`src/rtl/alu_accum_pkg.sv`:
```
// Shared constants for the accumulator stage: opcodes, FSM states, widths.
package alu_accum_pkg;

    localparam int A_W   = 4;
    localparam int ACC_W = 8;

    typedef enum logic [2:0] {
        OP_ADD5    = 3'b000,
        OP_ADD     = 3'b001,
        OP_XOR_OR  = 3'b010,
        OP_ANY     = 3'b011,
        OP_ALL     = 3'b100,
        OP_INV_CAT = 3'b101,
        OP_SHL     = 3'b110,
        OP_MUL     = 3'b111
    } op_e;

    typedef enum logic {
        ST_IDLE = 1'b0,
        ST_MUL  = 1'b1
    } state_e;

endpackage

```
`src/rtl/alu_accumulator_seg7_decoder.sv`:
```
// Hex nibble to active-low seven-segment glyph, bit order {g,f,e,d,c,b,a}.
module seg7_decoder (
    input  logic [3:0] nibble,
    output logic [6:0] seg_n
);

    // Standard 0-F glyphs, lower-case b and d so they differ from 8 and 0.
    always_comb begin
        case (nibble)
            4'h0:    seg_n = 7'b1000000;
            4'h1:    seg_n = 7'b1111001;
            4'h2:    seg_n = 7'b0100100;
            4'h3:    seg_n = 7'b0110000;
            4'h4:    seg_n = 7'b0011001;
            4'h5:    seg_n = 7'b0010010;
            4'h6:    seg_n = 7'b0000010;
            4'h7:    seg_n = 7'b1111000;
            4'h8:    seg_n = 7'b0000000;
            4'h9:    seg_n = 7'b0010000;
            4'hA:    seg_n = 7'b0001000;
            4'hB:    seg_n = 7'b0000011;
            4'hC:    seg_n = 7'b1000110;
            4'hD:    seg_n = 7'b0100001;
            4'hE:    seg_n = 7'b0000110;
            default: seg_n = 7'b0001110;
        endcase
    end

endmodule

```
`src/rtl/alu_accumulator.sv`:
```
// Registered accumulator around the 4-bit ALU op set. Operand B is always
// acc[3:0], so results chain. Op 111 runs a 4-cycle shift-add multiply.
//
//   state   | meaning
//   --------+------------------------------------------------------------
//   ST_IDLE | in_ready=1; single-cycle ops complete on the accept edge
//   ST_MUL  | busy=1; one shift-add iteration per cycle, cnt 0..3
//
module alu_accumulator
    import alu_accum_pkg::*;
(
    input  logic                 clk,
    input  logic                 reset,
    input  logic                 in_valid,
    output logic                 in_ready,
    input  logic [2:0]           op,
    input  logic [A_W-1:0]       a,
    input  logic                 clear,
    output logic [ACC_W-1:0]     acc,
    output logic                 out_valid,
    output logic                 busy,
    output logic [6:0]           hex_lo,
    output logic [6:0]           hex_hi
);

    state_e             state_q, state_d;
    logic [ACC_W-1:0]   acc_q, acc_d;
    logic               out_valid_q, out_valid_d;
    logic               busy_q, busy_d;
    logic               in_ready_q, in_ready_d;
    logic [A_W-1:0]     mcand_q, mcand_d;
    logic [A_W-1:0]     mplier_q, mplier_d;
    logic [ACC_W-1:0]   prod_q, prod_d;
    logic [1:0]         cnt_q, cnt_d;

    logic [A_W-1:0]     opb;
    logic [A_W:0]       sum5;
    logic [ACC_W-1:0]   op_res;
    logic [ACC_W-1:0]   mul_add;
    logic [ACC_W-1:0]   prod_next;

    assign opb  = acc_q[A_W-1:0];
    assign sum5 = {1'b0, a} + {1'b0, opb};

    // Single-cycle op mux; B is the accumulator low nibble at accept time.
    always_comb begin
        op_res = '0;
        case (op_e'(op))
            OP_ADD5:    op_res = {3'b000, sum5};
            OP_ADD:     op_res = {3'b000, sum5};
            OP_XOR_OR:  op_res = {a ^ opb, a | opb};
            OP_ANY:     op_res = (|{a, opb}) ? 8'h81 : 8'h00;
            OP_ALL:     op_res = (&{a, opb}) ? 8'h7E : 8'h00;
            OP_INV_CAT: op_res = {~a, opb};
            OP_SHL:     op_res = a[3] ? 8'h00 : ({4'b0000, opb} << a[2:0]);
            default:    op_res = '0;
        endcase
    end

    // One shift-add step: add multiplicand << cnt when multiplier bit cnt is set.
    always_comb begin
        mul_add   = mplier_q[cnt_q] ? ({4'b0000, mcand_q} << cnt_q) : 8'h00;
        prod_next = prod_q + mul_add;
    end

    // Next-state logic; clear has priority over any operation in both states.
    always_comb begin
        state_d     = state_q;
        acc_d       = acc_q;
        out_valid_d = 1'b0;
        mcand_d     = mcand_q;
        mplier_d    = mplier_q;
        prod_d      = prod_q;
        cnt_d       = cnt_q;
        case (state_q)
            ST_IDLE: begin
                if (clear) begin
                    acc_d = '0;
                end else if (in_valid && in_ready_q) begin
                    if (op_e'(op) == OP_MUL) begin
                        mcand_d  = a;
                        mplier_d = opb;
                        prod_d   = '0;
                        cnt_d    = 2'd0;
                        state_d  = ST_MUL;
                    end else begin
                        acc_d       = op_res;
                        out_valid_d = 1'b1;
                    end
                end
            end
            ST_MUL: begin
                if (clear) begin
                    acc_d   = '0;
                    state_d = ST_IDLE;
                end else begin
                    prod_d = prod_next;
                    cnt_d  = cnt_q + 2'd1;
                    if (cnt_q == 2'd3) begin
                        acc_d       = prod_next;
                        out_valid_d = 1'b1;
                        state_d     = ST_IDLE;
                    end
                end
            end
            default: state_d = ST_IDLE;
        endcase
        // Handshake flags are registered from the next state so they line up
        // with the state they describe.
        in_ready_d = (state_d == ST_IDLE);
        busy_d     = (state_d == ST_MUL);
    end

    // State and output registers with synchronous reset.
    always_ff @(posedge clk) begin
        if (reset) begin
            state_q     <= ST_IDLE;
            acc_q       <= '0;
            out_valid_q <= 1'b0;
            busy_q      <= 1'b0;
            in_ready_q  <= 1'b1;
            mcand_q     <= '0;
            mplier_q    <= '0;
            prod_q      <= '0;
            cnt_q       <= 2'd0;
        end else begin
            state_q     <= state_d;
            acc_q       <= acc_d;
            out_valid_q <= out_valid_d;
            busy_q      <= busy_d;
            in_ready_q  <= in_ready_d;
            mcand_q     <= mcand_d;
            mplier_q    <= mplier_d;
            prod_q      <= prod_d;
            cnt_q       <= cnt_d;
        end
    end

    assign acc       = acc_q;
    assign out_valid = out_valid_q;
    assign busy      = busy_q;
    assign in_ready  = in_ready_q;

    seg7_decoder u_hex_lo (.nibble(acc_q[3:0]), .seg_n(hex_lo));
    seg7_decoder u_hex_hi (.nibble(acc_q[7:4]), .seg_n(hex_hi));

endmodule
```
`config.mk`:
```
export PLATFORM = asap7
export DESIGN_NAME = alu_accumulator
export DESIGN_NICKNAME = d
export VERILOG_FILES = /design/src/rtl/alu_accum_pkg.sv /design/src/rtl/alu_accumulator_seg7_decoder.sv /design/src/rtl/alu_accumulator.sv
export SDC_FILE = /design/constraint.sdc
export NUM_CORES = 1
export LEC_CHECK = 0
export BUFFER_PORTS_ARGS = -buffer_cell BUFx2_ASAP7_75t_R
export CORE_MARGIN = 1
export CORE_UTILIZATION = 30
export CORNER = WC
export DETAILED_ROUTE_END_ITERATION = 16
export GPL_ROUTABILITY_DRIVEN = 0
export GPL_TIMING_DRIVEN = 0
export PLACE_DENSITY = 0.46
export SLEW_MARGIN = 10
export SYNTH_ARGS = -nofsm -noshare
export SYNTH_HDL_FRONTEND = slang
export SYNTH_SLANG_ARGS = --single-unit
```
`constraint.sdc`:
```
# times in ps, capacitances in fF
create_clock -name clk -period 1090 [get_ports clk]
set_input_delay 218 -clock clk [delete_from_list [all_inputs] [get_ports clk]]
set_output_delay 218 -clock clk [all_outputs]
set_load 5 [all_outputs]
```
==> results of run 1 <==
Yosys cell counts, types with 9 or more instances:
cell type | n | area [um2]
OR2x2 | 10 | 0.875
DFFHQNx1 | 43 | 12.5
NOR2x1 | 26 | 2.27
OR3x1 | 18 | 1.57
BUFx2 | 28 | 2.04
OA21x2 | 22 | 2.25
AND2x2 | 32 | 2.80
OA211x2 | 22 | 2.57
AND4x1 | 9 | 0.919
AOI21x1 | 13 | 1.52
AO21x1 | 44 | 3.85
AND3x1 | 25 | 2.19
INVx1 | 56 | 2.45
NAND2x1 | 20 | 1.75
OR4x1 | 10 | 1.02
per-stage QoR:
stage | hold WS (ps) | area [um2] | power [mW] | worst slack, ps
floorplan | 99.3 | 53.7 | 0.0647 | 219
global placement | 103 | 59.0 | 0.0703 | 131
detailed placement | 104 | 59.0 | 0.0703 | 133
CTS | 105 | 59.9 | 0.0934 | 226
global route | 108 | 59.9 | 0.0957 | 198
finish | 104 | 59.9 | 0.0925 | 220
logic make-up (layout without fill, tap and decap cells):
family | Yosys count | in the layout
simple gates | 158 | 158
flops | 43 | 43
fa+ha+maj | 7 | 7
buf+inv | 99 | 140
compound gates | 148 | 148
xor+xnor | 10 | 10
state kept, by name, summed over array words and instances, names as in the netlist:
register / cells
acc: 8
prod_q: 8
u_hex_hi.seg_n: 7
u_hex_lo.seg_n: 7
mcand_q: 4
mplier_q: 4
cnt_q: 2
busy: 1
in_ready: 1
out_valid: 1
worst max-delay path: cells and delay by family:
kind,cells,cell delay (ps)
AOI/OAI and AO/OA,5,177
xor gates and xnor gates,1,76
adders and majority gates,2,122
buffers and inverters,5,172
and+or+nand+nor,4,166
power groups by stage:
stage / registers (mW) / clock network [mW] / logic [mW]
CTS: 0.0411 / 0.0246 / 0.0278
global placement: 0.0427 / 0 / 0.0277
global route: 0.0412 / 0.0255 / 0.0290
floorplan: 0.0424 / 0 / 0.0223
finish: 0.0411 / 0.0238 / 0.0276
detailed placement: 0.0427 / 0 / 0.0277
layout make-up:
class                      count  area (um2)  share of cell area
buffer                        39        3.53              0.0589
clock buffer                   6       0.714              0.0119
inverter                      60        2.70              0.0451
sequential                    43        12.5               0.209
multi-input combinational    323        34.9               0.584
tap                           98        2.86              0.0477
timing repair buffer          33        2.41              0.0402
clock inverter                 2       0.175             0.00292
cells in the final DEF (no fill, tap or decap), types with 3 or more instances in the layout:
cell / n
INVx2: 3
BUFx6f: 3
MAJx2: 5
NOR2x1: 26
AO32x1: 4
OR3x1: 18
INVx1: 56
OAI22x1: 3
AND3x1: 25
AO22x1: 5
AND4x1: 9
BUFx2: 61
AOI211x1: 4
AOI21x1: 13
OR4x1: 10
OAI21x1: 6
DFFHQNx1: 43
AND2x2: 32
NAND2x1: 20
OA21x2: 22
OA22x2: 4
XOR2x2: 4
AO221x1: 7
BUFx3: 6
XNOR2x2: 5
BUFx4: 5
OA211x2: 22
AO211x2: 7
OR2x2: 10
AO21x1: 44
worst max path at each step:
stage | cells after the start | slack, ps | start | to
2_1_floorplan | 16 | 219 | a[0] | u_hex_lo.seg_n[5]
3_3_place_gp | 17 | 131 | a[0] | u_hex_lo.seg_n[5]
3_5_place_dp | 17 | 133 | a[0] | u_hex_lo.seg_n[5]
4_1_cts | 17 | 226 | a[0] | u_hex_lo.seg_n[5]
5_1_grt | 17 | 198 | a[0] | u_hex_lo.seg_n[5]
6_report | 17 | 220 | a[0] | u_hex_lo.seg_n[5]
layer usage:
metal / vias to the layer above / part of all wire / wire, um / GRT usage
M2: 2283 / 0.42 / 532 / 0.154
M5: 0 / 0.023 / 29 / 0.0158
M7: - / 0 / 0 / 0
M1: 1691 / - / - / -
M4: 22 / 0.051 / 64 / 0.0153
M6: 0 / 0 / 0 / 0
M3: 151 / 0.50 / 627 / 0.134
==> results_dict.tcl, run 1 <==
set metrics [dict create \
    status "completed" \
    yosysUniqueCellTypes 43 \
    peakVddDrop_mv 0.540 \
    max_slew_margin 0.531 \
    synthArstFlopShare 0 \
    fin_cells 604 \
    n_antenna_cell 0 \
    die-area_um2 237 \
    clkPwrFrac 0.257 \
    slowest_delay_ps 88 \
    netlist_instances 465 \
    critPathMaxFanout 10 \
    finClkSkew_ps 7.68 \
    finalMaxSlewViolations 0 \
    post_drt_wl_per_cell_um 2.08 \
    p_int_mw 0.0617 \
    worstSkewPairLatency_ps 87 \
    syn_area_per_cell_um2 0.116 \
    path_class "input port to register" \
    hold_end "prod_q[1]" \
    path_cells "BUFx2 > BUFx2 > AND2x2 > FAx1 > FAx1 > XNOR2x2 > AND2x2 > OR4x1 > AO32x1 > AO21x1 > OA21x2 > AO21x1 > BUFx3 > INVx1 > AND2x2 > AO32x1 > BUFx2" \
    first_pass_iters 4 \
    io_pins 36 \
    htree_levels 2 \
    track_usage 0.0660 \
    reg2reg_depth 15 \
    cts.reportedPaths.clkPinSlew_ps 45 \
    maxCapViolCount 0 \
    p_per_area_nw_per_um2 1540 \
    cts_sinks 43 \
    hold_viol 0 \
    post-route-period-util 0.798 \
    dp_hpwl_um 975 \
    holdCritStartpoint "prod_q[1]" \
    num_vias 4147 \
    syn_nets 478 \
    grt_pass1_vias 3774 \
    dieWidth_um 15.4 \
    ctsHoldBuffers 0 \
    hold_path.class "register to register" \
    syn_area_um2 53.7 \
    swShare 0.324 \
    grt_first_pass_wirelength_mm 1.96 \
    ys_warn_count 1 \
    clk_path_buf_depth 2 \
    cts_setup_buffers 0 \
    wl_mm 1.25 \
    synth-simple-area-share 0.271 \
    overflow 0 \
    final_util 0.339 \
    synthToLayoutAreaGrowth_pct 11.5 \
    ant_nets 0 \
    numCtsBuffers 5 \
    worst_pin_slew_ps 150 \
    reg2reg_to "u_hex_lo.seg_n[5]" \
    portBuffers 33 \
    fin_tns_setup_ps 0 \
    coreArea_um2 176 \
    drc_errors 0 \
    start_kind "input port" \
    cts_resized 0 \
    cts_tree "built" \
    crit_arrival_ps 935 \
    yosysSeqAreaShare 0.233 \
    total_leakage_power_nw 798 \
    die_h_um 15.4 \
    post-route-min-period_ps 870 \
    cp_data_required_time_ps 1155 \
    rsz0062_at_grt "false" \
    fill_cells 883 \
    crit_path_end_kind "register" \
    synth_comb_area_leader "compound AO/OA/AOI/OAI gates" \
    viasPerCell 6.87 \
    ys_ff_latch 43 \
    synth_compound_area_frac 0.329 \
    grt_max_degree 15 \
    power_frac_comb 0.299 \
    critPathSlowestCell "FAx1" \
    drive_above_1_share 0.399 \
    initial_core_util 0.304 \
    reg2reg_slack_ps 267 \
    dr.first_iter.drc_count 108 \
    final_nets 518 \
    rows 49 \
    synthAdderAreaFrac 0.0198 \
    setup_viol 0 \
    max_freq_mhz 1150 \
    ys_dominant_reg_cell "DFFHQNx1" \
    switching_power_mw 0.0300 \
    r2r_start "acc[1]" \
    synth_xor_area_frac 0.0301 \
    hold_depth 2 \
    power_frac_seq 0.444 \
    dp.cells 596 \
    root_buffer "BUFx4" \
]
No activity file was read; power rests on OpenSTA's default activity.
==> run 2: changes to the inputs <==
- ABC_AREA: not set -> 1
- clock period: 1090 -> 808 ps (I/O delays scaled with it)
==> results_dict.tcl, run 2 <==
set metrics [dict create \
    power_frac_seq 0.446 \
    total_leakage_power_nw 755 \
    multi_input_area_um2 34.8 \
    ys_ff_latch 43 \
    total_power_mw 0.124 \
    dp.cells 611 \
    synth.largest_area_cell "DFFHQNx1" \
    p_per_area_nw_per_um2 2100 \
    overflow 0 \
    clk_path_buf_depth 2 \
    die-area_um2 234 \
    hold_viol 0 \
    num_vias 3805 \
    setup_viol 0 \
    ys_dominant_reg_cell "DFFHQNx1" \
    maxCapViolCount 0 \
    max_slew_margin 0.541 \
    ctsHoldBuffers 0 \
    fill_cells 930 \
    wl_mm 1.10 \
    fin_cells 619 \
    synthArstFlopShare 0 \
    rsz0062_at_grt "false" \
    power_frac_comb 0.296 \
    ant_nets 0 \
    cts_sinks 43 \
    hold_path.class "register to register" \
    reg2reg_depth 14 \
    finClkSkew_ps 5.82 \
    track_usage 0.0606 \
    final_nets 533 \
    n_antenna_cell 0 \
    status "completed" \
    layout_common_cells "INVx1, NAND2x1, NOR2x1" \
    switching_power_mw 0.0426 \
    crit_arrival_ps 798 \
    portBuffers 32 \
    grt_pass1_vias 3649 \
    cp_data_required_time_ps 872 \
    initial_core_util 0.302 \
    critPathSlowestCell "INVx1" \
    cts_setup_buffers 0 \
    yosysTopAreaCellShare 0.236 \
    die_h_um 15.3 \
    cp.depth 17 \
    ys_warn_count 1 \
    rows 49 \
    drive_above_1_share 0.265 \
    cts_resized 0 \
    drc_errors 0 \
    coreArea_um2 176 \
    dpl_cell_area_um2 58.3 \
    layout_commonest_cell "INVx1" \
    peakVddDrop_mv 0.670 \
    max_freq_mhz 1360 \
    syn_nets 494 \
    slowest_delay_ps 59 \
    netlist_instances 481 \
    numCtsBuffers 5 \
    final_util 0.337 \
    post-route-period-util 0.908 \
    hold_depth 1 \
    ys_top_cells_by_count "INVx1, NAND2x1, NOR2x1, OAI21x1, DFFHQNx1" \
    crit_path_end_kind "register" \
    viasPerCell 6.15 \
    worstSkewPairLatency_ps 85 \
    critPathMaxFanout 8 \
    start_kind "input port" \
    p_int_mw 0.0809 \
    swShare 0.343 \
    path_cells "BUFx2 > INVx1 > NOR2x1 > FAx1 > FAx1 > AO21x1 > AND3x1 > AOI21x1 > AND3x1 > NAND2x1 > AOI21x1 > OAI21x1 > NAND2x1 > OAI21x1 > AOI21x1 > OAI21x1 > NAND2x1" \
    cts_tree "built" \
    synthToLayoutAreaGrowth_pct 11.4 \
    dr.first_iter.drc_count 26 \
    syn_area_um2 53.2 \
    worst_pin_slew_ps 147 \
    post_drt_wl_per_cell_um 1.77 \
    fin_tns_setup_ps 0 \
    yosysUniqueCellTypes 36 \
    critPathBufInv 2 \
    critical-path-top-delay-family "compound AO/OA/AOI/OAI gates" \
    finalMaxSlewViolations 0 \
    dieWidth_um 15.3 \
    synth_most_common_cell "INVx1" \
    fin_area_um2 59.2 \
    clkPwrFrac 0.258 \
    grt_first_pass_wirelength_mm 1.78 \
    cts.reportedPaths.clkPinSlew_ps 42 \
    io_pins 36 \
    first_pass_iters 3 \
    root_buffer "BUFx4" \
    dp_hpwl_um 919 \
    syn_area_per_cell_um2 0.111 \
    htree_levels 2 \
    path_class "input port to register" \
    ys_top_cells_by_area "DFFHQNx1, OAI21x1, NAND2x1, AOI21x1, NOR2x1" \
    post-route-min-period_ps 734 \
    seqCellArea_um2 12.5 \
    grt_max_degree 15 \
    yosysSeqAreaShare 0.236 \
]
## run 2: logic make-up after synthesis
kind of cell	after synthesis	share of synthesized area
AO/OA/AOI/OAI	157	0.319
XOR/XNOR	3	0.00905
adder cells (fa/ha/maj)	2	0.00768
buffers and inverters	103	0.109
flip-flops	43	0.236
AND/OR/NAND/NOR	173	0.320
## run 2: worst paths after layout
path / start / to / slack [ps]
max: a[0] / u_hex_hi.seg_n[3] / 74
min: mplier_q[3] / mplier_q[3] / 81
max reg2reg: busy / u_hex_lo.seg_n[0] / 107
min reg2reg: mplier_q[3] / mplier_q[3] / 81
## run 2: final cells by class
class / instances / area share
Sequential cell: 43 / 0.212
Tap cell: 98 / 0.0482
Multi-Input combinational cell: 335 / 0.588
Inverter: 87 / 0.0682
Clock inverter: 2 / 0.00295
Buffer: 16 / 0.0293
Clock buffer: 6 / 0.0121
Timing Repair Buffer: 32 / 0.0394
## run 2: metrics by stage
| step | setup WS [ps] | hold WS, ps |
|---|---|---|
| after CTS | 73.4 | 82.4 |
| final | 74.0 | 81.2 |
| after floorplan | 57.4 | 79.0 |
| after detailed placement | -23.4 | 82.4 |
| after global placement | -22.3 | 82.3 |
| after global routing | 39.5 | 86.9 |
## run 2: power groups by stage
stage          Combinational, mW  Sequential, mW  Clock, mW
2_1_floorplan             0.0302          0.0573          0
3_3_place_gp              0.0371          0.0576          0
3_5_place_dp              0.0371          0.0576          0
4_1_cts                   0.0372          0.0554     0.0330
5_1_grt                   0.0389          0.0556     0.0345
6_report                  0.0368          0.0554     0.0320
## run 2: layer usage
layer	GRT usage	vias to the layer above	routed length, um
M1	-	1619	-
M2	0.136	2060	462
M3	0.128	100	562
M4	0.0127	26	40
M5	0.0164	0	29
M6	0	0	0
M7	0	-	0
==> run 3: changes to the inputs <==
- BUFFER_PORTS_ARGS: -buffer_cell BUFx2_ASAP7_75t_R -> not set
- DONT_BUFFER_PORTS: not set -> 1
- GPL_TIMING_DRIVEN: 0 -> 1
- PLACE_DENSITY: 0.46 -> 0.44
==> results_dict.tcl, run 3 (synthesized netlist as in run 2, its figures left out) <==
set metrics [dict create \
    worstSkewPairLatency_ps 88 \
    num_vias 3724 \
    pre_cts_slack_ps 64.8 \
    status "completed" \
    path_class "register to register" \
    worst_pin_slew_ps 158 \
    dieWidth_um 15.3 \
    total_power_mw 0.136 \
    finalMaxSlewViolations 0 \
    cts_resized 0 \
    maxCapViolCount 0 \
    drc_errors 0 \
    first_pass_iters 3 \
    dr.first_iter.drc_count 64 \
    root_buffer "BUFx4" \
    initial_core_util 0.302 \
    htree_levels 2 \
    layout_commonest_cell "INVx1" \
    max_slew_margin 0.507 \
    fin_cells 580 \
    layout_common_cells "INVx1, NAND2x1, NOR2x1" \
    cts_setup_buffers 0 \
    wl_mm 1.12 \
    clk_path_buf_depth 2 \
    ctsHoldBuffers 0 \
    portBuffers 0 \
    die-area_um2 234 \
    track_usage 0.0616 \
    numCtsBuffers 5 \
    total_leakage_power_nw 688 \
    post-route-period-util 0.929 \
    final_nets 494 \
    post_drt_wl_per_cell_um 1.93 \
    rsz0062_at_grt "false" \
    rows 49 \
    critPathMaxFanout 9 \
    finClkSkew_ps 6.47 \
    drive_above_1_share 0.205 \
    p_per_area_nw_per_um2 2400 \
    cts_sinks 43 \
    setup_viol 0 \
    ant_nets 0 \
    dp_hpwl_um 926 \
    hold_path.class "input port to register" \
    peakVddDrop_mv 0.812 \
    cts_tree "built" \
    fin_ws_ps 57.4 \
    dp.cells 572 \
    routed-wl-m3_um 553 \
    post-route-min-period_ps 751 \
    n_antenna_cell 0 \
    crit_arrival_ps 837 \
    startpoint "cnt_q[0]" \
    grt_first_pass_wirelength_mm 1.80 \
    topRoutingLayerUsed "M5" \
    cp_data_required_time_ps 895 \
    io_pins 36 \
    start_kind "register" \
    wl_m2_um 460 \
    crit_path_end_kind "register" \
    hold_viol 0 \
    fin_tns_setup_ps 0 \
    synthToLayoutAreaGrowth_pct 6.17 \
    die_h_um 15.3 \
    coreArea_um2 176 \
    wl_m4_um 65 \
    r2r_start "cnt_q[0]" \
    grt_pass1_vias 3612 \
    max_freq_mhz 1330 \
    overflow 0 \
    cts.reportedPaths.clkPinSlew_ps 45 \
    grt_max_degree 17 \
    viasPerCell 6.42 \
    holdCritStartpoint "reset" \
]
run 3: layout make-up:
class	instances	area [um2]
fill	851	119
multi-input combinational	335	34.8
sequential	43	12.5
inverter	87	4.04
tap	98	2.86
clock buffer	7	1.39
timing repair buffer	9	0.656
clock inverter	1	0.117
run 3: worst paths after layout:
check | to | slack (ps) | cells past startpoint
setup / recovery | u_hex_lo.seg_n[2] | 57 | 13
hold / removal | prod_q[0] | 56 | 1
setup reg to reg | u_hex_lo.seg_n[2] | 57 | 13
hold reg to reg | mplier_q[3] | 91 | 1
run 3: per-layer routing:
metal,GRT usage,vias to the layer above
M6,0,0
M7,0,-
M5,0.0180,0
M4,0.0175,29
M3,0.128,130
M2,0.135,2023
M1,-,1542
run 3: power by group:
part / switching [mW] / internal, mW
sequential: 0.00163 / 0.0538
combinational: 0.0209 / 0.0102
clock: 0.0194 / 0.0290
run 3: critical path, stage by stage, from the launching register on:
cell,delay (ps)
DFFHQNx1,150
BUFx2,80
NOR2x1,35
OAI21x1,36
AOI21x1,28
NAND2x1,47
AND2x2,45
AOI21x1,25
AO21x1,39
AO21x1,45
AOI21x1,72
INVx1,62
AND2x2,49
AO21x1,33
run 3: through the flow:
stage                      util  hold WS, ps  instance area (um2)
after floorplan               -         79.0                 53.2
after global placement    0.313         89.4                 54.9
after detailed placement  0.313         87.8                 54.9
after CTS                 0.321         52.6                 56.4
after global routing      0.321         48.6                 56.4
final                     0.321         55.7                 56.4
